<file path="config.mk">
export PLATFORM = asap7
export DESIGN_NAME = softmax_sampler_flat
export DESIGN_NICKNAME = d
export VERILOG_FILES = /design/src/rtl/softmax_sampler_if.sv /design/src/rtl/softmax_sampler.sv /design/src/flat_wrapper.sv
export SDC_FILE = /design/constraint.sdc
export NUM_CORES = 1
export LEC_CHECK = 0
export ABC_AREA = 1
export BUFFER_PORTS_ARGS = -buffer_cell BUFx2_ASAP7_75t_R
export CAP_MARGIN = 20
export CORE_MARGIN = 1.2
export CORE_UTILIZATION = 48
export CORNER = TC
export CTS_CLUSTER_SIZE = 25
export DETAILED_ROUTE_END_ITERATION = 10
export HOLD_SLACK_MARGIN = 8.0
export PLACE_DENSITY = 0.78
export SETUP_SLACK_MARGIN = 10.0
export SYNTH_ARGS = -nofsm -noshare
export SYNTH_HDL_FRONTEND = slang
export SYNTH_SLANG_ARGS = --single-unit
</file>
<file path="constraint.sdc">
# times in ps, capacitances in fF
create_clock -name clk -period 1400 [get_ports clk]
set_input_delay 350 -clock clk [delete_from_list [all_inputs] [get_ports clk]]
set_output_delay 350 -clock clk [all_outputs]
set_load 0.5 [all_outputs]
</file>
<file path="src/rtl/softmax_sampler_if.sv">
// Handshake bundle for softmax_sampler: probability vector in, sampled index out.
interface softmax_sampler_if #(
    parameter int LEN = 8
) ();
    localparam int IW = $clog2(LEN);
    localparam int SW = 16 + IW;

    logic                  valid_in;
    logic                  ready_in;
    logic [LEN-1:0][15:0]  probs;
    logic                  valid_out;
    logic                  ready_out;
    logic [IW-1:0]         sample_idx;
    logic [SW-1:0]         thr_out;
    logic                  zero_err;

    modport master (
        output valid_in, probs, ready_out,
        input  ready_in, valid_out, sample_idx, thr_out, zero_err
    );

    modport slave (
        input  valid_in, probs, ready_out,
        output ready_in, valid_out, sample_idx, thr_out, zero_err
    );
endinterface

</file>
<file path="src/rtl/softmax_sampler.sv">
// Draws one index from an unnormalised Q0.16 probability vector using an LFSR
// threshold scaled by the vector sum, then a fixed-length cumulative scan.
module softmax_sampler #(
    parameter int          LEN  = 8,
    parameter logic [15:0] SEED = 16'hACE1
) (
    input  logic               clk,
    input  logic               rst,
    softmax_sampler_if.slave   bus
);
    localparam int IW = $clog2(LEN);
    localparam int SW = 16 + IW;

    typedef enum logic [2:0] {IDLE, SUM, SCALE, SCAN, OUT} state_t;

    state_t               state_q;
    logic [15:0]          lfsr_q;
    logic [15:0]          r_q;
    logic [LEN-1:0][15:0] probs_q;
    logic [IW-1:0]        cnt_q;
    logic [SW-1:0]        s_q;
    logic [SW-1:0]        t_q;
    logic [SW-1:0]        c_q;
    logic                 found_q;
    logic [IW-1:0]        idx_q;
    logic                 ready_in_q;
    logic                 valid_out_q;
    logic [IW-1:0]        sample_idx_q;
    logic [SW-1:0]        thr_q;
    logic                 zero_err_q;

    logic [15:0]          lfsr_d;
    logic [16+SW-1:0]     prod_d;
    logic [SW-1:0]        c_d;
    logic                 hit_d;
    logic                 last_d;
    logic [IW-1:0]        sel_d;

    // Galois form shifting right: feedback taps are applied when bit 0 falls out.
    assign lfsr_d = (lfsr_q >> 1) ^ (lfsr_q[0] ? 16'hB400 : 16'h0000);
    assign prod_d = {{SW{1'b0}}, r_q} * {16'h0000, s_q};
    assign c_d    = c_q + SW'(probs_q[cnt_q]);
    assign hit_d  = !found_q && (c_d > t_q);
    assign last_d = (cnt_q == IW'(LEN - 1));

    // A zero-sum vector never crosses the threshold, so it must be forced to 0.
    always_comb begin
        sel_d = IW'(LEN - 1);
        if (s_q == '0)
            sel_d = '0;
        else if (found_q)
            sel_d = idx_q;
        else if (hit_d)
            sel_d = cnt_q;
    end

    always_ff @(posedge clk or posedge rst) begin
        if (rst) begin
            state_q      <= IDLE;
            lfsr_q       <= SEED;
            r_q          <= '0;
            probs_q      <= '0;
            cnt_q        <= '0;
            s_q          <= '0;
            t_q          <= '0;
            c_q          <= '0;
            found_q      <= 1'b0;
            idx_q        <= '0;
            ready_in_q   <= 1'b1;
            valid_out_q  <= 1'b0;
            sample_idx_q <= '0;
            thr_q        <= '0;
            zero_err_q   <= 1'b0;
        end else begin
            case (state_q)
                IDLE: begin
                    if (bus.valid_in) begin
                        probs_q    <= bus.probs;
                        r_q        <= lfsr_q;
                        lfsr_q     <= lfsr_d;
                        s_q        <= '0;
                        cnt_q      <= '0;
                        ready_in_q <= 1'b0;
                        state_q    <= SUM;
                    end
                end
                SUM: begin
                    s_q   <= s_q + SW'(probs_q[cnt_q]);
                    cnt_q <= cnt_q + IW'(1);
                    if (last_d) begin
                        cnt_q   <= '0;
                        state_q <= SCALE;
                    end
                end
                SCALE: begin
                    t_q     <= prod_d[16+SW-1:16];
                    c_q     <= '0;
                    found_q <= 1'b0;
                    idx_q   <= '0;
                    state_q <= SCAN;
                end
                SCAN: begin
                    c_q   <= c_d;
                    cnt_q <= cnt_q + IW'(1);
                    if (hit_d) begin
                        found_q <= 1'b1;
                        idx_q   <= cnt_q;
                    end
                    if (last_d) begin
                        cnt_q        <= '0;
                        sample_idx_q <= sel_d;
                        thr_q        <= t_q;
                        zero_err_q   <= (s_q == '0);
                        valid_out_q  <= 1'b1;
                        state_q      <= OUT;
                    end
                end
                OUT: begin
                    if (bus.ready_out) begin
                        valid_out_q <= 1'b0;
                        ready_in_q  <= 1'b1;
                        state_q     <= IDLE;
                    end
                end
                default: state_q <= IDLE;
            endcase
        end
    end

    assign bus.ready_in   = ready_in_q;
    assign bus.valid_out  = valid_out_q;
    assign bus.sample_idx = sample_idx_q;
    assign bus.thr_out    = thr_q;
    assign bus.zero_err   = zero_err_q;
endmodule

</file>
<file path="src/flat_wrapper.sv">
// flat-port wrapper written by rule: the top's interface ports become plain ports
module softmax_sampler_flat 
#(
    parameter int          LEN  = 8,
    parameter logic [15:0] SEED = 16'hACE1
)
  (clk, rst, bus_valid_in, bus_probs, bus_ready_out, bus_ready_in, bus_valid_out, bus_sample_idx, bus_thr_out, bus_zero_err);
  softmax_sampler_if #(.LEN(LEN)) bus_i ();
  input  logic clk;
  input  logic rst;
  input wire logic [$bits(bus_i.valid_in)-1:0] bus_valid_in;
  input wire logic [$bits(bus_i.probs)-1:0] bus_probs;
  input wire logic [$bits(bus_i.ready_out)-1:0] bus_ready_out;
  output wire logic [$bits(bus_i.ready_in)-1:0] bus_ready_in;
  output wire logic [$bits(bus_i.valid_out)-1:0] bus_valid_out;
  output wire logic [$bits(bus_i.sample_idx)-1:0] bus_sample_idx;
  output wire logic [$bits(bus_i.thr_out)-1:0] bus_thr_out;
  output wire logic [$bits(bus_i.zero_err)-1:0] bus_zero_err;
  assign bus_i.valid_in = bus_valid_in;
  assign bus_i.probs = bus_probs;
  assign bus_i.ready_out = bus_ready_out;
  assign bus_ready_in = bus_i.ready_in;
  assign bus_valid_out = bus_i.valid_out;
  assign bus_sample_idx = bus_i.sample_idx;
  assign bus_thr_out = bus_i.thr_out;
  assign bus_zero_err = bus_i.zero_err;
  softmax_sampler #(.LEN(LEN), .SEED(SEED)) u_core (.clk(clk), .rst(rst), .bus(bus_i));
endmodule
</file>
# ---- After elaboration in Yosys (flattened, before gate mapping)
# Cells that the tools add are included.
# Widths: inputs -> output; s select.
dict set report op_classes {
  add_sub_neg 3
  multipliers 1
  div 0
  n_lt_le_gt_ge 2
  n_eq_ne 10
  shift 0
  n_mux 27
  bitwise 1
  n_reduce_logical 18
}
# operator count
set op_table {}
lappend op_table {{$pmux 19 s2} 2}
lappend op_table {{$bmux 16 s3} 1}
lappend op_table {{$add 19x16->19} 2}
lappend op_table {{$mul 16x19->35} 1}
lappend op_table {{$mux 16} 2}
lappend op_table {{$mux 3} 10}
lappend op_table {{$gt 19x19->1} 1}
lappend op_table {{$logic_not 19->1} 1}
lappend op_table {{$mux 19} 1}
lappend op_table {{$xor 15x16->16} 1}
lappend op_table {{$pmux 3 s5} 1}
lappend op_table {{$pmux 3 s2} 2}
lappend op_table {{$reduce_and 2->1} 5}
lappend op_table {{$reduce_bool 2->1} 5}
lappend op_table {{$eq 3x2->1 const B} 2}
lappend op_table {{$eq 3x3->1 const B} 2}
lappend op_table {{$ne 2x1->1 const B} 3}
lappend op_table {{$pmux 1 s2} 3}
lappend op_table {{$reduce_and 3->1} 2}
lappend op_table {{$mux 1} 5}
lappend op_table {{$lt 3x4->1 const B} 1}
lappend op_table {{$ne 2x2->1 const B} 2}
lappend op_table {{$reduce_and 4->1} 1}
lappend op_table {{$add 3x1->3 const B} 1}
lappend op_table {{other kinds (5)} 5}
dict set report word_totals {
  register_bits 252
  latch_bits 0
  mem_bits_rw 0
  rom_bits 0
  in_bits 132
  elab_cells 84
  memories 0
}

# ---- Longest topological paths before layout
# Gate-level depths: netlist of run 1.
dict set report depth {
  depth_word 8
  mapped_depth 31
}

# ---- Worst setup path after synthesis of run 1
# OpenSTA, ideal clock, no wires.
dict set report synth_timing {
  kind {reg2reg}
  from {register u_core.r_q[2]}
  to {register u_core.t_q[18]}
  t_arrival_ps 838.0
  setup_slack_ps 533.8
  path_stages_with_launch 28
  path_buffers 2
  cell_sequence {DFFASRHQNx1 > BUFx2 > BUFx2 > NOR2x1 > FAx1 > INVx1 > FAx1 > INVx1 > FAx1 > INVx1 > FAx1 > INVx1 > FAx1 > INVx1 > FAx1 > XOR2x2 > AND2x2 > AND4x1 > AND4x1 > AO21x1 > AOI21x1 > NOR2x1 > NOR2x1 > INVx1 > AO21x1 > AOI221x1 > OR3x1 > AOI22x1}
}
dict set report synth_via {
  elab_chain_cells 1
}
# element line
set synth_rtl {}
lappend synth_rtl {{from (decl)} softmax_sampler.sv:18} ;# logic [15:0] r_q;
lappend synth_rtl {{from (signal assigned)} softmax_sampler.sv:79} ;# r_q <= lfsr_q;
lappend synth_rtl {{$mul 16x19->35} softmax_sampler.sv:41} ;# assign prod_d = {{SW{1'b0}}, r_q} * {16'h0000, s_q};
lappend synth_rtl {{to (signal assigned)} softmax_sampler.sv:96} ;# t_q <= prod_d[16+SW-1:16];
lappend synth_rtl {{to (decl)} softmax_sampler.sv:22} ;# logic [SW-1:0] t_q;
# No other way between the ends.
# A chain may end at the register's enable or synchronous reset.

# ---- Worst setup path after layout of run 1
dict set report layout_timing {
  from {register u_core.r_q[6]}
  to {register u_core.t_q[16]}
}
# Same word-level chain as after synthesis.

==> results of run 1 <==
[layer usage]
| layer | routed length [um] | GRT usage [%] | up-vias | share of wire (%) |
|---|---|---|---|---|
| M5 | 255 | 2.00 | 4 | 3.2 |
| M1 | - | - | 9209 | - |
| M2 | 2620 | 25.1 | 14300 | 33 |
| M7 | 0 | 0 | - | 0 |
| M6 | 1 | 0 | 0 | 0.013 |
| M3 | 4070 | 22.9 | 1810 | 51 |
| M4 | 1000 | 2.45 | 152 | 13 |
[through the flow]
stage          instance area, um^2  hold WS [ps]  utilization [%]  setup WS [ps]
6_report                       389          55.6             51.8            432
5_1_grt                        389          58.3             51.8            392
4_1_cts                        389          56.1             51.8            435
3_5_place_dp                   382          56.5             51.0            448
3_3_place_gp                   382          56.2             51.0            460
2_1_floorplan                  375          53.9                -            106
[placed cells by master (no fill, tap or decap), types with 13 or more instances in the layout]
cell type,instances
INVx1,678
NOR2x1,562
AO21x1,261
DFFASRHQNx1,245
TIEHIx1,245
FAx1,236
BUFx2,157
NAND2x1,138
AND3x1,129
OAI21x1,128
XOR2x2,121
AOI21x1,118
AND2x2,100
NAND3x1,36
AO32x1,33
OA21x2,31
BUFx3,17
BUFx16f,13
[sequential cells by signal, summed over array words and instances (netlist names)]
| signal | cells |
|---|---|
| u_core.bus.ready_in | 1 |
| u_core.bus.sample_idx | 3 |
| u_core.bus.thr_out | 19 |
| u_core.bus.valid_out | 1 |
| u_core.bus.zero_err | 1 |
| u_core.c_q | 19 |
| u_core.cnt_q | 3 |
| u_core.found_q | 1 |
| u_core.idx_q | 3 |
| u_core.lfsr_q | 10 |
| u_core.probs_q | 128 |
| u_core.r_q | 15 |
| u_core.s_q | 19 |
| u_core.state_q | 3 |
| u_core.t_q | 19 |
[worst max-delay path by stage]
stage | from | end | slack, ps | cells after the start
after floorplan | rst | u_core.bus.ready_in | 106 | 1
after global placement | u_core.r_q[6] | u_core.t_q[18] | 460 | 25
after detailed placement | u_core.r_q[6] | u_core.t_q[18] | 448 | 25
after CTS | u_core.r_q[6] | u_core.t_q[16] | 435 | 26
after global routing | u_core.r_q[6] | u_core.t_q[16] | 392 | 26
final | u_core.r_q[6] | u_core.t_q[16] | 432 | 26
[kinds of logic (layout without fill, tap and decap cells)]
family / after synthesis / in the layout / synth area share [%]
compound gates: 605 / 605 / 17.5
xor+xnor: 133 / 133 / 5.86
fa+ha+maj: 239 / 239 / 13.3
buf+inv: 847 / 891 / 12.1
flops: 245 / 245 / 25.5
other cells: 1 / 245 / 0.0120
simple gates: 1021 / 1021 / 25.8
[final cells by class]
| type | instances | area [um^2] |
|---|---|---|
| fill | 4006 | 361 |
| clock inverter | 6 | 1.04 |
| clock buffer | 20 | 5.38 |
| timing repair buffer | 178 | 13.7 |
| inverter | 687 | 30.3 |
| tap | 253 | 7.38 |
| sequential | 245 | 92.9 |
| multi-input combinational | 1998 | 227 |
| tie | 245 | 10.7 |
==> flow_metrics.tcl, run 1 <==
set metrics [dict create \
    run_status "finished with violations" \
    violations "slew limit" \
    nature_of_the_critical_path_startpoint "register" \
    most_used_cell_along_the_critical_path "FAx1" \
    synth.most_common_cell "INVx1" \
    ys_types 41 \
    gp_congestion 0.592 \
    detailedRoute.firstIterationViolations 638 \
    dpl.cell_count 3606 \
    clock_buffers_created_by_tritoncts 16 \
    wl_um 7950 \
    synth-async-reset-ratio_pct 100 \
    path_delay_family "adder cells" \
    rsz_0062_raised_after_global_routing "no" \
    diodes 0 \
    cp_data_arrival_time_ps 1027 \
    regToRegStartpoint "u_core.r_q[6]" \
    timing.setup.critical_path_class "reg2reg" \
    min-delay-path-class "reg2reg" \
    crit_fanout 19 \
    setup-tns-final_ps 0 \
    maxSlewViolCount 79 \
    clk_latency_ps 91 \
    grt-ovfl-total 0 \
    hold_path_start "u_core.idx_q[1]" \
    synthFlopType "DFFASRHQNx1" \
    nets 3739 \
    cap_violations 0 \
    floorplan.die.width_um 29.9 \
    fp.coreArea_um2 750 \
    yosys_warnings 1 \
    synth_seq_area_share_pct 25.5 \
    synth.largest_area_cell "DFFASRHQNx1" \
    number_of_global_route_vias_before_repair 23900 \
    hold_end "u_core.idx_q[1]" \
    syn_std_cell_area_um2 364 \
    hold_buffer_count_at_cts 0 \
    place.detailed.hpwl_um 6360 \
    global_route.usage.total_pct 10.8 \
    fin_skew_ps 11.4 \
    drt_pass1_iterations 4 \
    post_cts.repair.setup_buffers 0 \
    setup_viol 0 \
    clock_tree.root_cell "BUFx8" \
    die_footprint_um2 896 \
    grt_start_max_net_pins 142 \
    timing.slew.headroom_pct -24.0 \
    h_tree_lvls 1 \
    timing.rr.end "u_core.t_q[16]" \
    starting_density_of_the_core_pct 48.6 \
    via_count 25500 \
    post-route-period-util_pct 69.2 \
    io_buffer_count 156 \
    worst_slew_pin_slew_ps 397 \
    synth.top_cells.by_count "INVx1 (680), NOR2x1 (562), AO21x1 (261)" \
    yosysTopAreaCellShare_pct 25.5 \
    fin_cells 3632 \
    hold_viol 0 \
    worst_setup_hold_path_clk_slew_ps 16 \
    share_of_post_route_cells_with_drive_strength_above_1_pct 15.0 \
    critical_path.slowest_cell "DFFASRHQNx1" \
    synthesis.area_per_instance_um2 0.118 \
    clkSinkCount 245 \
    vias_per_cell 7.01 \
    critical_path.max_stage_delay_ps 147 \
    postRouteAntennaNets 0 \
    worst-r2r-setup-slack_ps 432 \
    wire_length_of_the_first_global_routing_pass_um 12600 \
    post_drt_wl_per_cell_um 2.19 \
    drc_violations_left 0 \
    cts.repair.resized 0 \
    max_freq_mhz 1030 \
    postSynthRegisterBits 245 \
    rows 101 \
    synth.top_cells.by_area "DFFASRHQNx1 (26%), NOR2x1 (14%), FAx1 (13%)" \
    reg2regPathDepth 26 \
    layout-area-overhead-vs-synth_pct 6.75 \
    tritoncts_clock_tree "done" \
    setup.worst_path.end_class "register" \
    ctsLongestPathBuffers 3 \
    floorplan.die.height_um 29.9 \
    shortest_clock_period_the_worst_path_allows_after_layout_ps 968 \
    synthCells 3091 \
    worst-endpoint-required_ps 1458 \
    hold_path_depth 1 \
    i_o_pins 157 \
    crit_buf_inv 5 \
]
Power of run 1 is left out: the tool's default activity adds up to more than one toggle a clock period on the data nets, which glitch-free logic cannot reach.
==> inputs of run 2 (changes only) <==
Settings changed: ABC_AREA 1 to 0, PLACE_DENSITY 0.78 to 0.81.
Clock period 1400 ps to 810 ps, I/O delays scaled along.
==> run 2 against run 1 <==
- the run ends with slew limit, setup timing unresolved
- non-clock buffer count increased by 195
- global-route usage shrank 0.48 points
- design area grew 0.63%
- sequential cell count is the same
- area after synthesis decreased by 4.9%
- hold slack improved by 0.90 ps
- maximum frequency rose by 9.2%
- utilization rose by 3.3 points
- count of clock-buffer cells in the layout up 1
- critical path depth rose by 2
- largest cell class unchanged
==> flow_metrics.tcl, run 2 <==
set metrics [dict create \
    run_status "finished with violations" \
    violations "slew limit, setup timing" \
    wl_um 7310 \
    via_count 24700 \
    yosys_warnings 1 \
    timing.slew.headroom_pct -39.7 \
    fp.coreArea_um2 709 \
    syn_std_cell_area_um2 346 \
    share_of_post_route_cells_with_drive_strength_above_1_pct 32.3 \
    timing.setup.critical_path_class "reg2reg" \
    crit_start "u_core.s_q[7]" \
    rsz_0062_raised_after_global_routing "yes" \
    clock_buffers_created_by_tritoncts 15 \
    synth.most_common_cell "INVx1" \
    hold_path_start "u_core.c_q[2]" \
    rows 98 \
    placement.setup.worst_slack_ps -89.2 \
    tritoncts_clock_tree "done" \
    synth_seq_area_share_pct 26.8 \
    max_freq_mhz 1130 \
    drc_violations_left 0 \
    maxSlewViolCount 118 \
    hold_path_depth 1 \
    cap_violations 0 \
    postSynthRegisterBits 245 \
    drt_pass1_iterations 4 \
    yosysTopAreaCellShare_pct 26.8 \
    hold_buffer_count_at_cts 0 \
    wire_length_of_the_first_global_routing_pass_um 11700 \
    crit_fanout 4 \
    min-delay-path-class "reg2reg" \
    largest_register "u_core.probs_q" \
    postRouteAntennaNets 0 \
    clkSinkCount 245 \
    synth.top_cells.by_area "DFFASRHQNx1 (27%), FAx1 (14%), NOR2x1 (8.7%)" \
    vias_per_cell 6.98 \
    clock_tree.root_cell "BUFx8" \
    grt_start_max_net_pins 181 \
    largest_register_ffs 128 \
    number_of_global_route_vias_before_repair 22900 \
    floorplan.die.width_um 29.2 \
    synth.top_cells.by_count "INVx1 (558), NOR2x1 (344), DFFASRHQNx1 (245)" \
    hold_viol 0 \
    grt-ovfl-total 0 \
    i_o_pins 157 \
    worst-endpoint-required_ps 868 \
    highest_count_cells_in_the_layout_ignoring_fill_and_taps "INVx1 (556), NOR2x1 (338), DFFASRHQNx1 (245), TIEHIx1 (245), FAx1 (236)" \
    most_common_cell_after_layout_fill_and_taps_aside "INVx1" \
    h_tree_lvls 1 \
    nature_of_the_critical_path_startpoint "register" \
    starting_density_of_the_core_pct 48.8 \
    gp_congestion 0.606 \
    synthCells 2806 \
    detailedRoute.firstIterationViolations 677 \
    worst_setup_hold_path_clk_slew_ps 17 \
    clk_latency_ps 90 \
    die_footprint_um2 855 \
    shortest_clock_period_the_worst_path_allows_after_layout_ps 887 \
    nets 3655 \
    place.detailed.hpwl_um 5960 \
    regToRegStartpoint "u_core.s_q[7]" \
    layout-area-overhead-vs-synth_pct 13.0 \
    critical_path.slowest_cell "DFFASRHQNx1" \
    global_route.usage.total_pct 10.3 \
    final_critical_path_setup_slack_ps -76.8 \
    cp_data_arrival_time_ps 944 \
    fin_skew_ps 10.6 \
    setup.worst_path.end_class "register" \
    floorplan.die.height_um 29.2 \
    worst_slew_pin_slew_ps 447 \
    post-route-period-util_pct 109 \
    ys_types 44 \
    ctsLongestPathBuffers 3 \
    io_buffer_count 156 \
    reg2regPathDepth 28 \
    synthFlopType "DFFASRHQNx1" \
    post_drt_wl_per_cell_um 2.06 \
    postLayoutCoreUtil_pct 55.2 \
    setup_viol 15 \
    diodes 0 \
    synth-async-reset-ratio_pct 100 \
    synth.largest_area_cell "DFFASRHQNx1" \
    synthesis.area_per_instance_um2 0.123 \
    critical_path.max_stage_delay_ps 77 \
]
run 2: cell types whose count changed after synthesis, moves of 76 or more:
cell / previous run / this run
XNOR2x2: 12 / 114
NOR2x1: 562 / 344
INVx1: 680 / 558
OA21x2: 31 / 201
XOR2x2: 121 / 43
AOI21x1: 118 / 37
OAI21x1: 128 / 35
OR2x2: 7 / 99
OA211x2: 5 / 81
AND3x1: 129 / 53
AO21x1: 261 / 80
run 2: worst paths after layout:
check	end	slack (ps)
max	u_core.t_q[11]	-77
min	u_core.c_q[2]	57
max reg2reg	u_core.t_q[11]	-77
min reg2reg	u_core.c_q[2]	57
max in group asynchronous	u_core.probs_q[103]	492
min in group asynchronous	u_core.bus.zero_err	128
run 2: kinds of logic (layout without fill, tap and decap cells):
logic type                 after synthesis  after routing  synth area share, %
AOI/OAI and AO/OA                      511            511                 16.5
buffers and inverters                  712            957                 10.4
other                                    1            245               0.0126
and+or+nand+nor                        898            898                 23.2
adders and majority gates              278            278                 15.5
DFF                                    245            245                 26.8
xor gates and xnor gates               161            161                 7.48
run 2: through the flow:
stage | TNS [ps] | cell area (um^2) | hold WS, ps | std cells
6_report | -730 | 391 | 56.5 | 3541
5_1_grt | -1264 | 391 | 58.2 | 3541
4_1_cts | -542 | 390 | 56.8 | 3538
3_5_place_dp | -767 | 382 | 57.3 | 3488
3_3_place_gp | -648 | 382 | 56.4 | 3488
2_1_floorplan | -727 | 358 | 54.8 | 3050
run 2: critical path: cells and delay by family (launching register included):
| kind | cells | cell delay [ps] |
|---|---|---|
| AO/OA/AOI/OAI | 7 | 169 |
| XOR/XNOR | 2 | 54 |
| flip-flops | 1 | 77 |
| buffers and inverters | 9 | 203 |
| adder cells (fa/ha/maj) | 6 | 283 |
| AND/OR/NAND/NOR | 4 | 65 |
run 2: what timing repair did:
item	in CTS	in global routing
setup buffers	25	3
pin swaps	38	23
cloned	0	0
gates resized for setup	11	8
endpoints found under the setup margin	16	20
run 2: area by class of cell:
type / count / area [um^2]
repair buffers: 373 / 32.4
clock buffers: 21 / 5.44
fillers: 3479 / 318
inverters: 559 / 24.6
clock inverters: 4 / 0.379
tie cells: 245 / 10.7
multi-input cells: 1848 / 217
well taps: 246 / 7.17
flip-flops and latches: 245 / 92.9
run 2: per-layer routing:
layer  global-route usage, %  vias to the layer above  wire [um]
M1                         -                     8944          -
M2                      24.8                    13800       2480
M3                      21.1                     1809       3640
M4                      2.82                      121       1030
M5                      1.48                        4        159
M6                         0                        2          0
M7                         0                        -          2
Power of run 2 is left out for the same reason.
